The PDK used here is ASAP7 with modified .lib files: the timing, capacitance and power values were changed, while the .lef, .gds and wire RC files are unchanged. All results below are for the modified .lib, and differ from what the original PDK gives.

==> config.mk <==
export PLATFORM = asap7
export DESIGN_NAME = setpoint_stepper_flat
export DESIGN_NICKNAME = d
export VERILOG_FILES = /design/src/rtl/setpoint_stepper_if.sv /design/src/rtl/setpoint_stepper.sv /design/src/flat_wrapper.sv
export SDC_FILE = /design/constraint.sdc
export NUM_CORES = 1
export LEC_CHECK = 0
export BUFFER_PORTS_ARGS = -buffer_cell BUFx2_ASAP7_75t_R
export CAP_MARGIN = 20
export CORE_MARGIN = 3
export CORE_UTILIZATION = 58
export CORNER = WC
export CTS_CLUSTER_SIZE = 28
export DETAILED_ROUTE_END_ITERATION = 12
export HOLD_SLACK_MARGIN = 5.0
export PLACE_DENSITY = 0.81
export SLEW_MARGIN = 0
export SYNTH_ARGS = -nofsm -noshare
export SYNTH_HDL_FRONTEND = slang
export SYNTH_SLANG_ARGS = --single-unit
export WC_NLDM_LIB_FILES = /design/modified/asap7sc7p5t_AO_RVT_SS_nldm_211120.lib /design/modified/asap7sc7p5t_INVBUF_RVT_SS_nldm_220122.lib /design/modified/asap7sc7p5t_OA_RVT_SS_nldm_211120.lib /design/modified/asap7sc7p5t_SIMPLE_RVT_SS_nldm_211120.lib /design/modified/asap7sc7p5t_SEQ_RVT_SS_nldm_220123.lib
==> constraint.sdc <==
# times in ps, capacitances in fF
create_clock -name clk -period 597 [get_ports clk]
set_input_delay 89.55 -clock clk [delete_from_list [all_inputs] [get_ports clk]]
set_output_delay 89.55 -clock clk [all_outputs]
set_load 2 [all_outputs]
==> src/rtl/setpoint_stepper_if.sv <==
// ============================================================================
//  setpoint_stepper_if
//  Command/pulse bundle between a level-commanding controller and the stepper.
//  Revision: 1.0
// ============================================================================
`default_nettype none

interface setpoint_stepper_if #(
  parameter int unsigned N = 8
);
  logic         tick;
  logic [N-1:0] target;
  logic         load;
  logic         abort;
  logic         inc;
  logic         dec;
  logic [N-1:0] mirror;
  logic         busy;
  logic         done;

  modport master (
    output tick, target, load, abort,
    input  inc, dec, mirror, busy, done
  );

  modport slave (
    input  tick, target, load, abort,
    output inc, dec, mirror, busy, done
  );
endinterface

`default_nettype wire

==> src/rtl/setpoint_stepper.sv <==
// ============================================================================
//  setpoint_stepper
//  Steps a shadow counter toward a commanded target, one inc/dec pulse per
//  STEP_TICKS ticks. Optional idle decay: SETPOINT_STEPPER_DECAY_EN.
//  Revision: 1.0
// ============================================================================
`default_nettype none

module setpoint_stepper #(
  parameter int unsigned N           = 8,
  parameter int unsigned DEFAULT_VAL = 2,
  parameter int unsigned STEP_TICKS  = 4,
  parameter int unsigned DECAY_TICKS = 16
) (
  input  logic              clk,
  input  logic              rst_n,
  setpoint_stepper_if.slave bus
);

  typedef enum logic [1:0] {
    S_IDLE = 2'd0,
    S_WAIT = 2'd1,
    S_STEP = 2'd2,
    S_DONE = 2'd3
  } state_e;

  localparam int unsigned   TW        = $clog2(STEP_TICKS + 1);
  localparam logic [TW-1:0] TCNT_LAST = TW'(STEP_TICKS - 1);
  localparam logic [TW-1:0] TCNT_ONE  = TW'(1);
  localparam logic [N-1:0]  RST_VAL   = N'(DEFAULT_VAL);
  localparam logic [N-1:0]  ONE       = N'(1);

  state_e        state_q, state_d;
  logic [TW-1:0] tcnt_q, tcnt_d;
  logic [N-1:0]  mirror_q, mirror_d;
  logic [N-1:0]  target_q, target_d;
  logic          inc_q, inc_d;
  logic          dec_q, dec_d;
  logic          busy_q, busy_d;
  logic          done_q, done_d;

`ifdef SETPOINT_STEPPER_DECAY_EN
  localparam int unsigned   DW        = $clog2(DECAY_TICKS + 1);
  localparam logic [DW-1:0] DCNT_LAST = DW'(DECAY_TICKS - 1);
  localparam logic [DW-1:0] DCNT_ONE  = DW'(1);

  logic [DW-1:0] dcnt_q, dcnt_d;
`endif

  // Zero tick counts are meaningless; keep both parameters referenced in every build.
  if (STEP_TICKS < 1 || DECAY_TICKS < 1) begin : g_bad_params
  end

  always_comb begin
    state_d  = state_q;
    tcnt_d   = tcnt_q;
    mirror_d = mirror_q;
    target_d = target_q;
    inc_d    = 1'b0;
    dec_d    = 1'b0;
`ifdef SETPOINT_STEPPER_DECAY_EN
    dcnt_d   = '0;
`endif

    if (bus.abort) begin
      state_d = S_IDLE;
      tcnt_d  = '0;
    end else if (bus.load) begin
      // A retarget keeps the interval phase; only a fresh command restarts it.
      target_d = bus.target;
      if (state_q == S_IDLE) tcnt_d = '0;
      state_d = (bus.target == mirror_q) ? S_DONE : S_WAIT;
    end else begin
      case (state_q)
        S_IDLE: begin
`ifdef SETPOINT_STEPPER_DECAY_EN
          if (mirror_q == '0) begin
            dcnt_d = '0;
          end else if (bus.tick) begin
            if (dcnt_q == DCNT_LAST) begin
              dec_d    = 1'b1;
              mirror_d = mirror_q - ONE;
              target_d = (target_q != '0) ? target_q - ONE : target_q;
            end else begin
              dcnt_d = dcnt_q + DCNT_ONE;
            end
          end else begin
            dcnt_d = dcnt_q;
          end
`endif
        end
        S_WAIT: begin
          if (bus.tick) begin
            if (tcnt_q == TCNT_LAST) begin
              tcnt_d  = '0;
              state_d = S_STEP;
              if (mirror_q < target_q) begin
                inc_d    = 1'b1;
                mirror_d = mirror_q + ONE;
              end else if (mirror_q > target_q) begin
                dec_d    = 1'b1;
                mirror_d = mirror_q - ONE;
              end
            end else begin
              tcnt_d = tcnt_q + TCNT_ONE;
            end
          end
        end
        S_STEP:  state_d = (mirror_q == target_q) ? S_DONE : S_WAIT;
        S_DONE:  state_d = S_IDLE;
        default: state_d = S_IDLE;
      endcase
    end

    busy_d = (state_d == S_WAIT) || (state_d == S_STEP);
    done_d = (state_d == S_DONE);
  end

  always_ff @(posedge clk) begin
    if (!rst_n) begin
      state_q  <= S_IDLE;
      tcnt_q   <= '0;
      mirror_q <= RST_VAL;
      target_q <= RST_VAL;
      inc_q    <= 1'b0;
      dec_q    <= 1'b0;
      busy_q   <= 1'b0;
      done_q   <= 1'b0;
`ifdef SETPOINT_STEPPER_DECAY_EN
      dcnt_q   <= '0;
`endif
    end else begin
      state_q  <= state_d;
      tcnt_q   <= tcnt_d;
      mirror_q <= mirror_d;
      target_q <= target_d;
      inc_q    <= inc_d;
      dec_q    <= dec_d;
      busy_q   <= busy_d;
      done_q   <= done_d;
`ifdef SETPOINT_STEPPER_DECAY_EN
      dcnt_q   <= dcnt_d;
`endif
    end
  end

  assign bus.inc    = inc_q;
  assign bus.dec    = dec_q;
  assign bus.mirror = mirror_q;
  assign bus.busy   = busy_q;
  assign bus.done   = done_q;

endmodule

`default_nettype wire
==> src/flat_wrapper.sv <==
// flat-port wrapper written by rule: the top's interface ports become plain ports
module setpoint_stepper_flat 
#(
  parameter int unsigned N           = 8,
  parameter int unsigned DEFAULT_VAL = 2,
  parameter int unsigned STEP_TICKS  = 4,
  parameter int unsigned DECAY_TICKS = 16
)
  (clk, rst_n, bus_tick, bus_target, bus_load, bus_abort, bus_inc, bus_dec, bus_mirror, bus_busy, bus_done);
  setpoint_stepper_if #(.N(N)) bus_i ();
  input  logic clk;
  input  logic rst_n;
  input wire logic [$bits(bus_i.tick)-1:0] bus_tick;
  input wire logic [$bits(bus_i.target)-1:0] bus_target;
  input wire logic [$bits(bus_i.load)-1:0] bus_load;
  input wire logic [$bits(bus_i.abort)-1:0] bus_abort;
  output wire logic [$bits(bus_i.inc)-1:0] bus_inc;
  output wire logic [$bits(bus_i.dec)-1:0] bus_dec;
  output wire logic [$bits(bus_i.mirror)-1:0] bus_mirror;
  output wire logic [$bits(bus_i.busy)-1:0] bus_busy;
  output wire logic [$bits(bus_i.done)-1:0] bus_done;
  assign bus_i.tick = bus_tick;
  assign bus_i.target = bus_target;
  assign bus_i.load = bus_load;
  assign bus_i.abort = bus_abort;
  assign bus_inc = bus_i.inc;
  assign bus_dec = bus_i.dec;
  assign bus_mirror = bus_i.mirror;
  assign bus_busy = bus_i.busy;
  assign bus_done = bus_i.done;
  setpoint_stepper #(.N(N), .DEFAULT_VAL(DEFAULT_VAL), .STEP_TICKS(STEP_TICKS), .DECAY_TICKS(DECAY_TICKS)) u_core (.clk(clk), .rst_n(rst_n), .bus(bus_i));
endmodule
==> asap7_excerpts/config.mk <==
# Some lines of asap7/config.mk
# The design's config.mk overrides what is set with ?=.
export DONT_USE_CELLS          = *x1p*_ASAP7* *xp*_ASAP7*
export DONT_USE_CELLS          += SDF* ICG*
export IO_PLACER_H             ?= M4
export IO_PLACER_V             ?= M5
export PLACE_DENSITY ?= 0.60
export MIN_ROUTING_LAYER       ?= M2
export MIN_CLK_ROUTING_LAYER   ?= M4
export MAX_ROUTING_LAYER       ?= M7
==> asap7_excerpts/tech.lef <==
# Some lines of asap7/lef/asap7_tech_1x_201209.lef
LAYER M2
  TYPE ROUTING ;
  DIRECTION HORIZONTAL ;
  WIDTH 0.018 ;
  PITCH 0.045 0.036 ;
END M2
LAYER M3
  TYPE ROUTING ;
  DIRECTION VERTICAL ;
  PITCH 0.036 ;
  WIDTH 0.018 ;
END M3
LAYER M4
  TYPE ROUTING ;
  DIRECTION HORIZONTAL ;
  PITCH 0.048 ;
  WIDTH 0.024 ;
END M4
LAYER M5
  TYPE ROUTING ;
  DIRECTION VERTICAL ;
  PITCH 0.048 ;
  WIDTH 0.024 ;
END M5
LAYER M6
  TYPE ROUTING ;
  DIRECTION HORIZONTAL ;
  PITCH 0.064 ;
  WIDTH 0.032 ;
END M6
LAYER M7
  TYPE ROUTING ;
  DIRECTION VERTICAL ;
  PITCH 0.064 ;
  WIDTH 0.032 ;
  TYPE ROUTING ;
  DIRECTION VERTICAL ;
END M7
# Some lines of asap7/lef/asap7sc7p5t_28_R_1x_220121a.lef
SITE asap7sc7p5t
  CLASS CORE ;
  SIZE 0.054 BY 0.270 ;
END asap7sc7p5t
==> asap7_excerpts/setRC.tcl <==
# Some lines of asap7/setRC.tcl
# kohm/um and fF/um, for estimates until the routed wires are extracted.
set_layer_rc -layer M2 -resistance 4.62311E-02 -capacitance 1.84542E-01
set_layer_rc -layer M3 -resistance 3.63251E-02 -capacitance 1.53955E-01
set_layer_rc -layer M4 -resistance 2.03083E-02 -capacitance 1.89434E-01
set_layer_rc -layer M5 -resistance 1.93005E-02 -capacitance 1.71593E-01
set_layer_rc -layer M6 -resistance 1.18619E-02 -capacitance 1.76146E-01
set_layer_rc -layer M7 -resistance 1.25311E-02 -capacitance 1.47030E-01
set_wire_rc -signal -resistance 3.23151E-02 -capacitance 1.73323E-01
set_wire_rc -clock -resistance 5.13971E-02 -capacitance 1.44549E-01
==> asap7_excerpts/modified/cells.lib <==
/* modified .lib: these are not the original PDK's values */
/* An excerpt, not the whole library; the values are the modified ones that the flow read. Cells:
   for some kinds of gate, the type with the most total area after synthesis. It also covers part of
   the worst setup path after synthesis. Some of that path's arcs have their delay table, with only
   the index points near the path's slews and loads. Of an arc's conditions, only those that set its
   delay on the path are kept. Further tables are examples, with their first few index points only.
   All files have the units and conditions of the first. Everything else is left out. */
/* /design/modified/asap7sc7p5t_AO_RVT_SS_nldm_211120.lib (modified) */
library (asap7sc7p5t_AO_RVT_SS_nldm_211120) {
  delay_model : table_lookup;
  capacitive_load_unit (1,ff);
  leakage_power_unit : "1pW";
  time_unit : "1ps";
  voltage_unit : "1V";
  nom_voltage : 0.63;
  lu_table_template (delay_template_7x7_x1) {
    variable_1 : input_net_transition;
    variable_2 : total_output_net_capacitance;
  }
  power_lut_template (power_template_7x7_x1) {
    variable_1 : input_transition_time;
    variable_2 : total_output_net_capacitance;
  }
  cell (AO21x1_ASAP7_75t_R) {
    area : 0.08748;
    leakage_power () {
      value : 1005.21;
    }
    pin (Y) {
      direction : output;
      function : "(A1 * A2) + (B)";
      internal_power () {
        related_pin : "B";
        when : "(!A1 * !A2)";
        rise_power (power_template_7x7_x1) {
          index_1 ("5, 10");
          index_2 ("0.72, 1.44");
          values ( \
            "0.0495404, 0.0511656", \
            "0.0481054, 0.0497935" \
          );
        }
      }
    }
    pin (A1) {
      direction : input;
      capacitance : 0.710018;
    }
    pin (A2) {
      direction : input;
      capacitance : 0.728988;
    }
    pin (B) {
      direction : input;
      capacitance : 0.730215;
    }
  }
  cell (AO22x1_ASAP7_75t_R) {
    area : 0.13122;
    pin (Y) {
      direction : output;
      function : "(A1 * A2) + (B1 * B2)";
      timing () {
        related_pin : "B1";
        timing_sense : positive_unate;
        timing_type : combinational;
        when : "(!A1 * A2 * B2)";
        cell_fall (delay_template_7x7_x1) {
          index_1 ("5, 10, 20");
          index_2 ("0.72, 1.44");
          values ( \
            "38.0815, 43.26", \
            "39.378, 44.5324", \
            "42.2877, 47.4621" \
          );
        }
      }
    }
    pin (A1) {
      direction : input;
      capacitance : 0.479433;
    }
    pin (A2) {
      direction : input;
      capacitance : 0.525337;
    }
    pin (B1) {
      direction : input;
      capacitance : 0.510338;
    }
    pin (B2) {
      direction : input;
      capacitance : 0.545626;
    }
  }
}
/* /design/modified/asap7sc7p5t_INVBUF_RVT_SS_nldm_220122.lib (modified) */
library (asap7sc7p5t_INVBUF_RVT_SS_nldm_211120) {
  lu_table_template (delay_template_7x7_x1) {
    variable_1 : input_net_transition;
    variable_2 : total_output_net_capacitance;
  }
  cell (BUFx12f_ASAP7_75t_R) {
    area : 0.26244;
    leakage_power () {
      value : 7807.63;
    }
    pin (Y) {
      direction : output;
      function : "A";
      timing () {
        related_pin : "A";
        timing_sense : positive_unate;
        timing_type : combinational;
        cell_rise (delay_template_7x7_x1) {
          index_1 ("40, 80, 160");
          index_2 ("11.52, 23.04");
          values ( \
            "23.9845, 28.4803", \
            "30.0169, 34.644", \
            "38.5852, 43.3527" \
          );
        }
      }
    }
    pin (A) {
      direction : input;
      capacitance : 2.3281;
    }
  }
  cell (INVx1_ASAP7_75t_R) {
    area : 0.04374;
    leakage_power () {
      value : 339.436;
    }
    pin (Y) {
      direction : output;
      function : "!A";
    }
    pin (A) {
      direction : input;
      capacitance : 0.833423;
    }
  }
  cell (INVx8_ASAP7_75t_R) {
    area : 0.1458;
    pin (Y) {
      direction : output;
      function : "!A";
      timing () {
        related_pin : "A";
        timing_sense : negative_unate;
        timing_type : combinational;
        cell_fall (delay_template_7x7_x1) {
          index_1 ("10, 20");
          index_2 ("5.76, 11.52");
          values ( \
            "8.32005, 11.347", \
            "11.0322, 14.5391" \
          );
        }
      }
    }
    pin (A) {
      direction : input;
      capacitance : 6.1544;
    }
  }
}
/* /design/modified/asap7sc7p5t_OA_RVT_SS_nldm_211120.lib (modified) */
library (asap7sc7p5t_OA_RVT_SS_nldm_211120) {
  lu_table_template (delay_template_7x7_x1) {
    variable_1 : input_net_transition;
    variable_2 : total_output_net_capacitance;
  }
  cell (OA211x2_ASAP7_75t_R) {
    area : 0.11664;
    leakage_power () {
      value : 1077.47;
    }
    pin (Y) {
      direction : output;
      function : "(A1 * B * C) + (A2 * B * C)";
    }
    pin (A1) {
      direction : input;
      capacitance : 0.547547;
    }
    pin (A2) {
      direction : input;
      capacitance : 0.582498;
    }
    pin (B) {
      direction : input;
      capacitance : 0.44158;
    }
    pin (C) {
      direction : input;
      capacitance : 0.453939;
    }
  }
  cell (OAI21x1_ASAP7_75t_R) {
    area : 0.11664;
    pin (Y) {
      direction : output;
      function : "(!A1 * !A2) + (!B)";
      timing () {
        related_pin : "B";
        timing_sense : negative_unate;
        timing_type : combinational;
        when : "(!A1 * A2)";
        cell_fall (delay_template_7x7_x1) {
          index_1 ("10, 20, 40");
          index_2 ("0.72, 1.44, 2.88");
          values ( \
            "9.84656, 12.3609, 17.2442", \
            "12.3752, 14.9125, 19.7614", \
            "16.1427, 19.4536, 25.0177" \
          );
        }
      }
    }
    pin (A1) {
      direction : input;
      capacitance : 1.24417;
    }
    pin (A2) {
      direction : input;
      capacitance : 1.05798;
    }
    pin (B) {
      direction : input;
      capacitance : 1.41275;
    }
  }
}
/* /design/modified/asap7sc7p5t_SIMPLE_RVT_SS_nldm_211120.lib (modified) */
library (asap7sc7p5t_SIMPLE_RVT_SS_nldm_211120) {
  lu_table_template (delay_template_7x7_x1) {
    variable_1 : input_net_transition;
    variable_2 : total_output_net_capacitance;
  }
  power_lut_template (power_template_7x7_x1) {
    variable_1 : input_transition_time;
    variable_2 : total_output_net_capacitance;
  }
  cell (AND2x2_ASAP7_75t_R) {
    area : 0.08748;
    pin (Y) {
      direction : output;
      function : "(A * B)";
      timing () {
        related_pin : "B";
        timing_sense : positive_unate;
        timing_type : combinational;
        cell_rise (delay_template_7x7_x1) {
          index_1 ("10, 20");
          index_2 ("1.44, 2.88");
          values ( \
            "28.7529, 34.2646", \
            "31.8765, 37.373" \
          );
        }
      }
    }
    pin (A) {
      direction : input;
      capacitance : 0.644394;
    }
    pin (B) {
      direction : input;
      capacitance : 0.706159;
    }
  }
  cell (AND3x1_ASAP7_75t_R) {
    area : 0.08748;
    leakage_power () {
      value : 1266.55;
    }
    pin (Y) {
      direction : output;
      function : "(A * B * C)";
    }
    pin (A) {
      direction : input;
      capacitance : 0.790082;
    }
    pin (B) {
      direction : input;
      capacitance : 0.736032;
    }
    pin (C) {
      direction : input;
      capacitance : 0.734894;
    }
  }
  cell (FAx1_ASAP7_75t_R) {
    area : 0.20412;
    leakage_power () {
      value : 1609.48;
    }
    pin (CON) {
      direction : output;
      function : "(!A * !B) + (!A * !CI) + (!B * !CI)";
      timing () {
        related_pin : "CI";
        timing_sense : negative_unate;
        timing_type : combinational;
        when : "(!A * B)";
        cell_rise (delay_template_7x7_x1) {
          index_1 ("5, 10, 20, 40");
          index_2 ("2.88, 5.76");
          values ( \
            "37.4476, 62.1117", \
            "38.4511, 63.2051", \
            "40.3292, 65.055", \
            "44.4788, 69.1132" \
          );
        }
      }
    }
    pin (SN) {
      direction : output;
      function : "(A * B * !CI) + (A * !B * CI) + (!A * B * CI) + (!A * !B * !CI)";
    }
    pin (A) {
      direction : input;
      capacitance : 1.93363;
    }
    pin (B) {
      direction : input;
      capacitance : 2.11574;
    }
    pin (CI) {
      direction : input;
      capacitance : 1.60551;
    }
  }
  cell (NAND2x1_ASAP7_75t_R) {
    area : 0.08748;
    leakage_power () {
      value : 438.557;
    }
    pin (Y) {
      direction : output;
      function : "(!A) + (!B)";
      timing () {
        related_pin : "A";
        timing_sense : negative_unate;
        timing_type : combinational;
        cell_rise (delay_template_7x7_x1) {
          index_1 ("5, 10, 20");
          index_2 ("0.72, 1.44");
          values ( \
            "11.3222, 14.9123", \
            "12.5658, 16.1867", \
            "15.2416, 18.8406" \
          );
        }
      }
    }
    pin (A) {
      direction : input;
      capacitance : 1.26711;
    }
    pin (B) {
      direction : input;
      capacitance : 1.26649;
    }
  }
  cell (NOR2x1_ASAP7_75t_R) {
    area : 0.08748;
    leakage_power () {
      value : 676.265;
    }
    pin (Y) {
      direction : output;
      function : "(!A * !B)";
      timing () {
        related_pin : "A";
        timing_sense : negative_unate;
        timing_type : combinational;
        cell_rise (delay_template_7x7_x1) {
          index_1 ("5, 10");
          index_2 ("0.72, 1.44");
          values ( \
            "10.0402, 13.3883", \
            "11.2153, 14.5882" \
          );
        }
      }
    }
    pin (A) {
      direction : input;
      capacitance : 1.13765;
    }
    pin (B) {
      direction : input;
      capacitance : 1.15634;
    }
  }
  cell (OR2x2_ASAP7_75t_R) {
    area : 0.08748;
    pin (Y) {
      direction : output;
      function : "(A) + (B)";
      timing () {
        related_pin : "B";
        timing_sense : positive_unate;
        timing_type : combinational;
        cell_fall (delay_template_7x7_x1) {
          index_1 ("10, 20");
          index_2 ("1.44, 2.88, 5.76");
          values ( \
            "23.7413, 27.1878, 32.8702", \
            "25.6046, 29.0593, 34.7428" \
          );
        }
      }
    }
    pin (A) {
      direction : input;
      capacitance : 0.449382;
    }
    pin (B) {
      direction : input;
      capacitance : 0.46248;
    }
  }
  cell (OR5x1_ASAP7_75t_R) {
    area : 0.11664;
    leakage_power () {
      value : 637.26;
    }
    pin (Y) {
      direction : output;
      function : "(A) + (B) + (C) + (D) + (E)";
    }
    pin (A) {
      direction : input;
      capacitance : 0.458905;
    }
    pin (B) {
      direction : input;
      capacitance : 0.413002;
    }
    pin (C) {
      direction : input;
      capacitance : 0.411534;
    }
    pin (D) {
      direction : input;
      capacitance : 0.41275;
    }
    pin (E) {
      direction : input;
      capacitance : 0.448086;
    }
  }
  cell (XNOR2x2_ASAP7_75t_R) {
    area : 0.16038;
    pin (Y) {
      direction : output;
      function : "(A * B) + (!A * !B)";
      timing () {
        related_pin : "B";
        timing_sense : negative_unate;
        timing_type : combinational;
        when : "!A";
        cell_rise (delay_template_7x7_x1) {
          index_1 ("5, 10, 20");
          index_2 ("1.44, 2.88, 5.76");
          values ( \
            "34.9205, 39.2123, 47.1111", \
            "35.9312, 40.2259, 48.1165", \
            "38.3603, 42.6484, 50.5578" \
          );
        }
      }
    }
    pin (A) {
      direction : input;
      capacitance : 1.07361;
    }
    pin (B) {
      direction : input;
      capacitance : 1.02196;
    }
  }
  cell (XOR2x2_ASAP7_75t_R) {
    area : 0.16038;
    leakage_power () {
      value : 1448.27;
    }
    pin (Y) {
      direction : output;
      function : "(A * !B) + (!A * B)";
      internal_power () {
        related_pin : "B";
        when : "!A";
        rise_power (power_template_7x7_x1) {
          index_1 ("5, 10");
          index_2 ("1.44, 2.88, 5.76");
          values ( \
            "0.0829646, 0.0855023, 0.0883542", \
            "0.0824553, 0.0848906, 0.0877659" \
          );
        }
      }
    }
    pin (A) {
      direction : input;
      capacitance : 1.00823;
    }
    pin (B) {
      direction : input;
      capacitance : 1.07238;
    }
  }
}
/* /design/modified/asap7sc7p5t_SEQ_RVT_SS_nldm_220123.lib (modified) */
library (asap7sc7p5t_SEQ_RVT_SS_nldm_220123) {
  lu_table_template (delay_template_7x7) {
    variable_1 : input_net_transition;
    variable_2 : total_output_net_capacitance;
  }
  power_lut_template (passive_power_template_7x1) {
    variable_1 : input_transition_time;
  }
  cell (DFFHQNx1_ASAP7_75t_R) {
    area : 0.2916;
    leakage_power () {
      value : 1574.12;
    }
    pin (QN) {
      direction : output;
      function : "IQN";
      timing () {
        related_pin : "CLK";
        timing_sense : non_unate;
        timing_type : rising_edge;
        cell_rise (delay_template_7x7) {
          index_1 ("5, 10, 20");
          index_2 ("1.44, 2.88");
          values ( \
            "61.9931, 72.1279", \
            "63.4526, 73.5921", \
            "66.4296, 76.5653" \
          );
        }
      }
    }
    pin (CLK) {
      direction : input;
      capacitance : 0.473436;
      internal_power () {
        when : "(!D * !QN)";
        fall_power (passive_power_template_7x1) {
          index_1 ("5, 10");
          values ( \
            "0.370068, 0.368343" \
          );
        }
      }
    }
    pin (D) {
      direction : input;
      capacitance : 0.55621;
    }
    ff (IQN,IQNN) {
      clocked_on : "CLK";
      next_state : "!D";
    }
  }
}
(results with the modified .lib)
**Cells and area after synthesis, for the excerpt's cell types**

Instances and area:

| cell type | number | total area (µm²) |
|---|---|---|
| DFFHQNx1 | 25 | 7.290 |
| XOR2x2 | 17 | 2.726 |
| AO21x1 | 17 | 1.487 |
| AND3x1 | 12 | 1.050 |
| INVx1 | 24 | 1.050 |
| OA211x2 | 9 | 1.050 |
| AND2x2 | 11 | 0.962 |
| OR5x1 | 7 | 0.816 |
| NAND2x1 | 9 | 0.787 |
| OAI21x1 | 5 | 0.583 |
| BUFx12f | 2 | 0.525 |
| XNOR2x2 | 3 | 0.481 |
| AO22x1 | 2 | 0.262 |
| FAx1 | 1 | 0.204 |
| NOR2x1 | 2 | 0.175 |
| INVx8 | 1 | 0.146 |
| OR2x2 | 1 | 0.087 |
| types not in the excerpt (19) | 44 | 4.826 |
| all cells | 192 | 24.509 |

**Slew, load and delay along the worst setup path after synthesis**

Ideal clock, no wire load.

- Kind: register to register
- Clock arrival at the launching flip-flop: 0.0 ps

Arc by arc:

| cell type | pins | transitions | input transition (ps) | fanout | output load (fF) | arc delay (ps) |
|---|---|---|---|---|---|---|
| DFFHQNx1 | CLK -> QN | rise -> rise | 0.0 | 1 | 2.33 | 66.8 |
| BUFx12f | A -> Y | rise -> rise | 41.5 | 8 | 11.67 | 24.3 |
| INVx8 | A -> Y | rise -> fall | 14.3 | 3 | 4.16 | 8.6 |
| AO22x1 | B1 -> Y | fall -> fall | 7.9 | 1 | 0.45 | 36.9 |
| OA211x2 | C -> Y | fall -> fall | 15.6 | 1 | 0.56 | 41.7 |
| OA22x2 | B1 -> Y | fall -> fall | 15.2 | 4 | 2.51 | 35.2 |
| BUFx6f | A -> Y | fall -> fall | 18.4 | 10 | 8.75 | 22.4 |
| OR2x2 | B -> Y | fall -> fall | 14.2 | 1 | 0.54 | 22.4 |
| BUFx2 | A -> Y | fall -> fall | 8.7 | 3 | 3.16 | 22.3 |
| FAx1 | CI -> CON | fall -> rise | 15.1 | 6 | 4.16 | 50.4 |
| AND5x1 | E -> Y | rise -> rise | 98.9 | 1 | 1.41 | 74.6 |
| OAI21x1 | B -> Y | rise -> fall | 34.8 | 1 | 0.73 | 15.2 |
| AO21x1 | A2 -> Y | fall -> fall | 15.8 | 1 | 0.92 | 33.4 |
| XNOR2x2 | B -> Y | fall -> rise | 18.2 | 1 | 0.71 | 35.7 |
| AND2x2 | B -> Y | rise -> rise | 12.9 | 1 | 0.56 | 26.3 |

- Arrival time: 516.2 ps
- Required time: 574.3 ps
- Slack: 58.1 ps

(results with the modified .lib)
==> run_results.csv <==
group,metric,value,unit
outcome,outcome,"completed",
sta,max_freq,1.753,GHz
min_path,hp-start,"bus_target[2]",
floorplan,start_util,61.42,%
floorplan,ioPinCount,25,
power,power_density,2387,nW/µm²
floorplan,die_h,12.50,µm
placed_design,place_area,26.27,µm²
clocking,clock_latency,49,ps
synth,yosysSeqAreaShare,29.74,%
setup_path,r2r_setup_slack,27,ps
sta,timing.final.crit_share,95.54,%
floorplan,dieArea,156.3,µm²
sta,finalSetupViolations,0,
setup_path,worstSetupPathType,"reg -> reg",
drt,routedWlPerCell,1.804,µm
clocking,cts_made_buffers,3,
layout,final-seq-area,7.290,µm²
layout,nets,224,
layout,final_cell_mix,"BUFx2, DFFHQNx1, INVx1, XOR2x2, AO21x1",
setup_path,endpoint_kind,"register",
synth,synth_area,24.51,µm²
clocking,hold_buffers,0,
clocking,root_buffer,"BUFx2",
global_routing,gr-usage-all-layers,3.590,%
min_path,min_to,"u_core.target_q[2]$_SDFFE_PN0P_",
synth,synth_cell_type_count,36,
sta,skew,6.065,ps
sta,rsz0062_at_grt,"false",
drt,drt_first_pass_iters,2,
synth,yosysTopAreaCell,"DFFHQNx1",
setup_path,worst-endpoint-required,629,ps
drt,drc,0,
layout,stdcell_count,255,
floorplan,chipWidth,12.50,µm
synth,syn_area_per_cell,0.1277,µm²
placed_design,numPortBuffers,24,
sta,hold_ws,70.46,ps
drt,drt_wl_total,460,µm
sta,min_period,570.4,ps
clocking,htree_num_levels,1,
sta,drv_slew,0,
placed_design,dp_hpwl,370.4,µm
clocking,cts_setup_buffers,0,
synth,synth_top_area_share,29.74,%
placed_design,dp.cells,251,
global_routing,grt_max_degree,25,
sta,finalWorstSetupSlack,26.60,ps
layout,fill_cells,226,
setup_path,r2r-end,"u_core.bus.mirror[6]$_SDFFE_PN0P_",
global_routing,grt_remaining_overflow,0,
setup_path,r2r-start,"u_core.bus.mirror[5]$_SDFFE_PN0P_",
synth,synth_warnings,1,
layout,area_delta_synth_final,8.328,%
layout,layout_commonest_cell,"BUFx2",
floorplan,core,39.91,µm²
layout,n_antenna_cell,0,
sta,relSlewSlack,57.60,%
synth,synthArstFlopShare,0,%
layout,multi_input_area,14.17,µm²
clocking,path_clk_slew,46,ps
power,leakage,200.7,nW
sta,worstMarginPinSlew,135.7,ps
global_routing,grt_pass1_wl,733,µm
min_path,hp-class,"in -> reg",
drt,ant_nets,0,
clocking,cts_resized,0,
synth,synthFlopType,"DFFHQNx1",
clocking,cts-root-to-sink-buffers,2,
synth,syn_inst,192,
drt,drt_iter0_markers,13,
clocking,cts_tree,"done",
min_path,worstHoldPathCells,2,
synth,synth.area.top_cells,"DFFHQNx1, XOR2x2, AO21x1, AND3x1, INVx1",
floorplan,rows,23,
setup_path,critical-path-top-delay-family,"compound AO/OA/AOI/OAI gates",
setup_path,critPathBufInv,1,
drt,via_per_inst,6.604,
power,ir_drop,0.9128,mV
sta,finalSetupTns,0,ps
global_routing,grt_pass1_vias,1609,
clocking,clkSinkCount,25,
setup_path,slowest_delay,106,ps
synth,synth_fp_nets,206,
setup_path,r2r_cells,11,
synth,ys_ff_latch,25,
setup_path,path_max_fanout,13,
layout,drive_gt1_share,39.23,%
placed_design,gp_congestion,0.5044,
setup_path,critPathSlowestCell,"DFFHQNx1",
placed_design,post-place-ws,37.17,ps
setup_path,critPathLaunchType,"register",
setup_path,path_cells,"INVx8 -> AO22x1 -> OA211x2 -> OA22x2 -> OR2x2 -> FAx1 -> AND5x1 -> OAI21x1 -> AO21x1 -> XNOR2x2 -> AND2x2",
layout,final_area,26.55,µm²
run,maxCapViolCount,0,
drt,vias,1684,
sta,final_hold_viol_count,0,
setup_path,worst-endpoint-arrival,603,ps
-- through the flow --
step / power [W] / utilization [%]
after floorplan: 0.00004640 / -
after global placement: 0.00004828 / 65.84
after detailed placement: 0.00004862 / 65.84
after CTS: 0.00006376 / 66.53
after global routing: 0.00006551 / 66.53
final: 0.00006337 / 66.53
-- cell families after synthesis --
kind of cell	synth area share, %
and+or+nand+nor	21.95
AOI/OAI and AO/OA	19.10
buffers and inverters	12.43
DFF	29.74
xor gates and xnor gates	15.94
adders and majority gates	0.8328
-- worst max-delay path by stage --
stage,startpoint,endpoint,slack [ps],depth (start not counted)
6_report,u_core.bus.mirror[5]$_SDFFE_PN0P_,u_core.bus.mirror[6]$_SDFFE_PN0P_,27,11
5_1_grt,u_core.bus.mirror[5]$_SDFFE_PN0P_,u_core.bus.mirror[6]$_SDFFE_PN0P_,12,11
4_1_cts,u_core.bus.mirror[5]$_SDFFE_PN0P_,u_core.bus.mirror[6]$_SDFFE_PN0P_,31,11
3_5_place_dp,u_core.bus.mirror[5]$_SDFFE_PN0P_,u_core.bus.mirror[6]$_SDFFE_PN0P_,37,11
3_3_place_gp,u_core.bus.mirror[5]$_SDFFE_PN0P_,u_core.bus.mirror[6]$_SDFFE_PN0P_,51,11
2_1_floorplan,u_core.bus.mirror[5]$_SDFFE_PN0P_,u_core.bus.mirror[6]$_SDFFE_PN0P_,58,14
-- final cells by class --
| type | count | share of cell area [%] |
|---|---|---|
| multi-input combinational | 124 | 53.38 |
| sequential | 25 | 27.46 |
| timing repair buffer | 28 | 7.688 |
| inverter | 28 | 5.382 |
| tap | 46 | 5.052 |
| clock buffer | 3 | 0.8237 |
| clock inverter | 1 | 0.2197 |
-- flip-flops by register name, summed over array words and instances, names as in the netlist --
signal / count
u_core.bus.busy: 1
u_core.bus.mirror: 8
u_core.bus.inc: 1
u_core.state_q: 2
u_core.bus.done: 1
u_core.target_q: 8
u_core.bus.dec: 1
u_core.tcnt_q: 3
-- report_power, final --
| group | switching (W) | internal [W] | total [W] |
|---|---|---|---|
| registers | 0.00000126 | 0.0000327 | 0.0000340 |
| logic | 0.00000846 | 0.00000478 | 0.0000134 |
| clock network | 0.0000124 | 0.00000353 | 0.0000160 |
| total | 0.0000222 | 0.0000410 | 0.0000634 |
-- cell usage after synthesis, types with 2 or more instances --
master and n:
OAI21x1 5, DFFHQNx1 25, NAND2x1 9, INVx2 2, AND5x1 2, XNOR2x2 3
OA21x2 3, OR3x1 4, AND4x1 5, AOI21x1 2, AO21x1 17, BUFx3 5
XNOR2x1 4, BUFx12f 2, AND3x1 12, OA211x2 9, INVx1 24, XOR2x2 17
AND2x2 11, BUFx2 7, NOR2x1 2, OR5x1 7, AO22x1 2
-- metal layers --
| metal | routed length, µm | vias to the layer above | GRT usage, % | share of wire, % |
|---|---|---|---|---|
| M1 | - | 676 | - | - |
| M2 | 166 | 872 | 7.264 | 36 |
| M3 | 202 | 117 | 6.576 | 44 |
| M4 | 63 | 19 | 2.264 | 14 |
| M5 | 27 | 0 | 1.483 | 5.9 |
| M6 | 0 | 0 | 0 | 0 |
| M7 | 0 | - | 0 | 0 |
No activity file was read; power rests on OpenSTA's default activity.
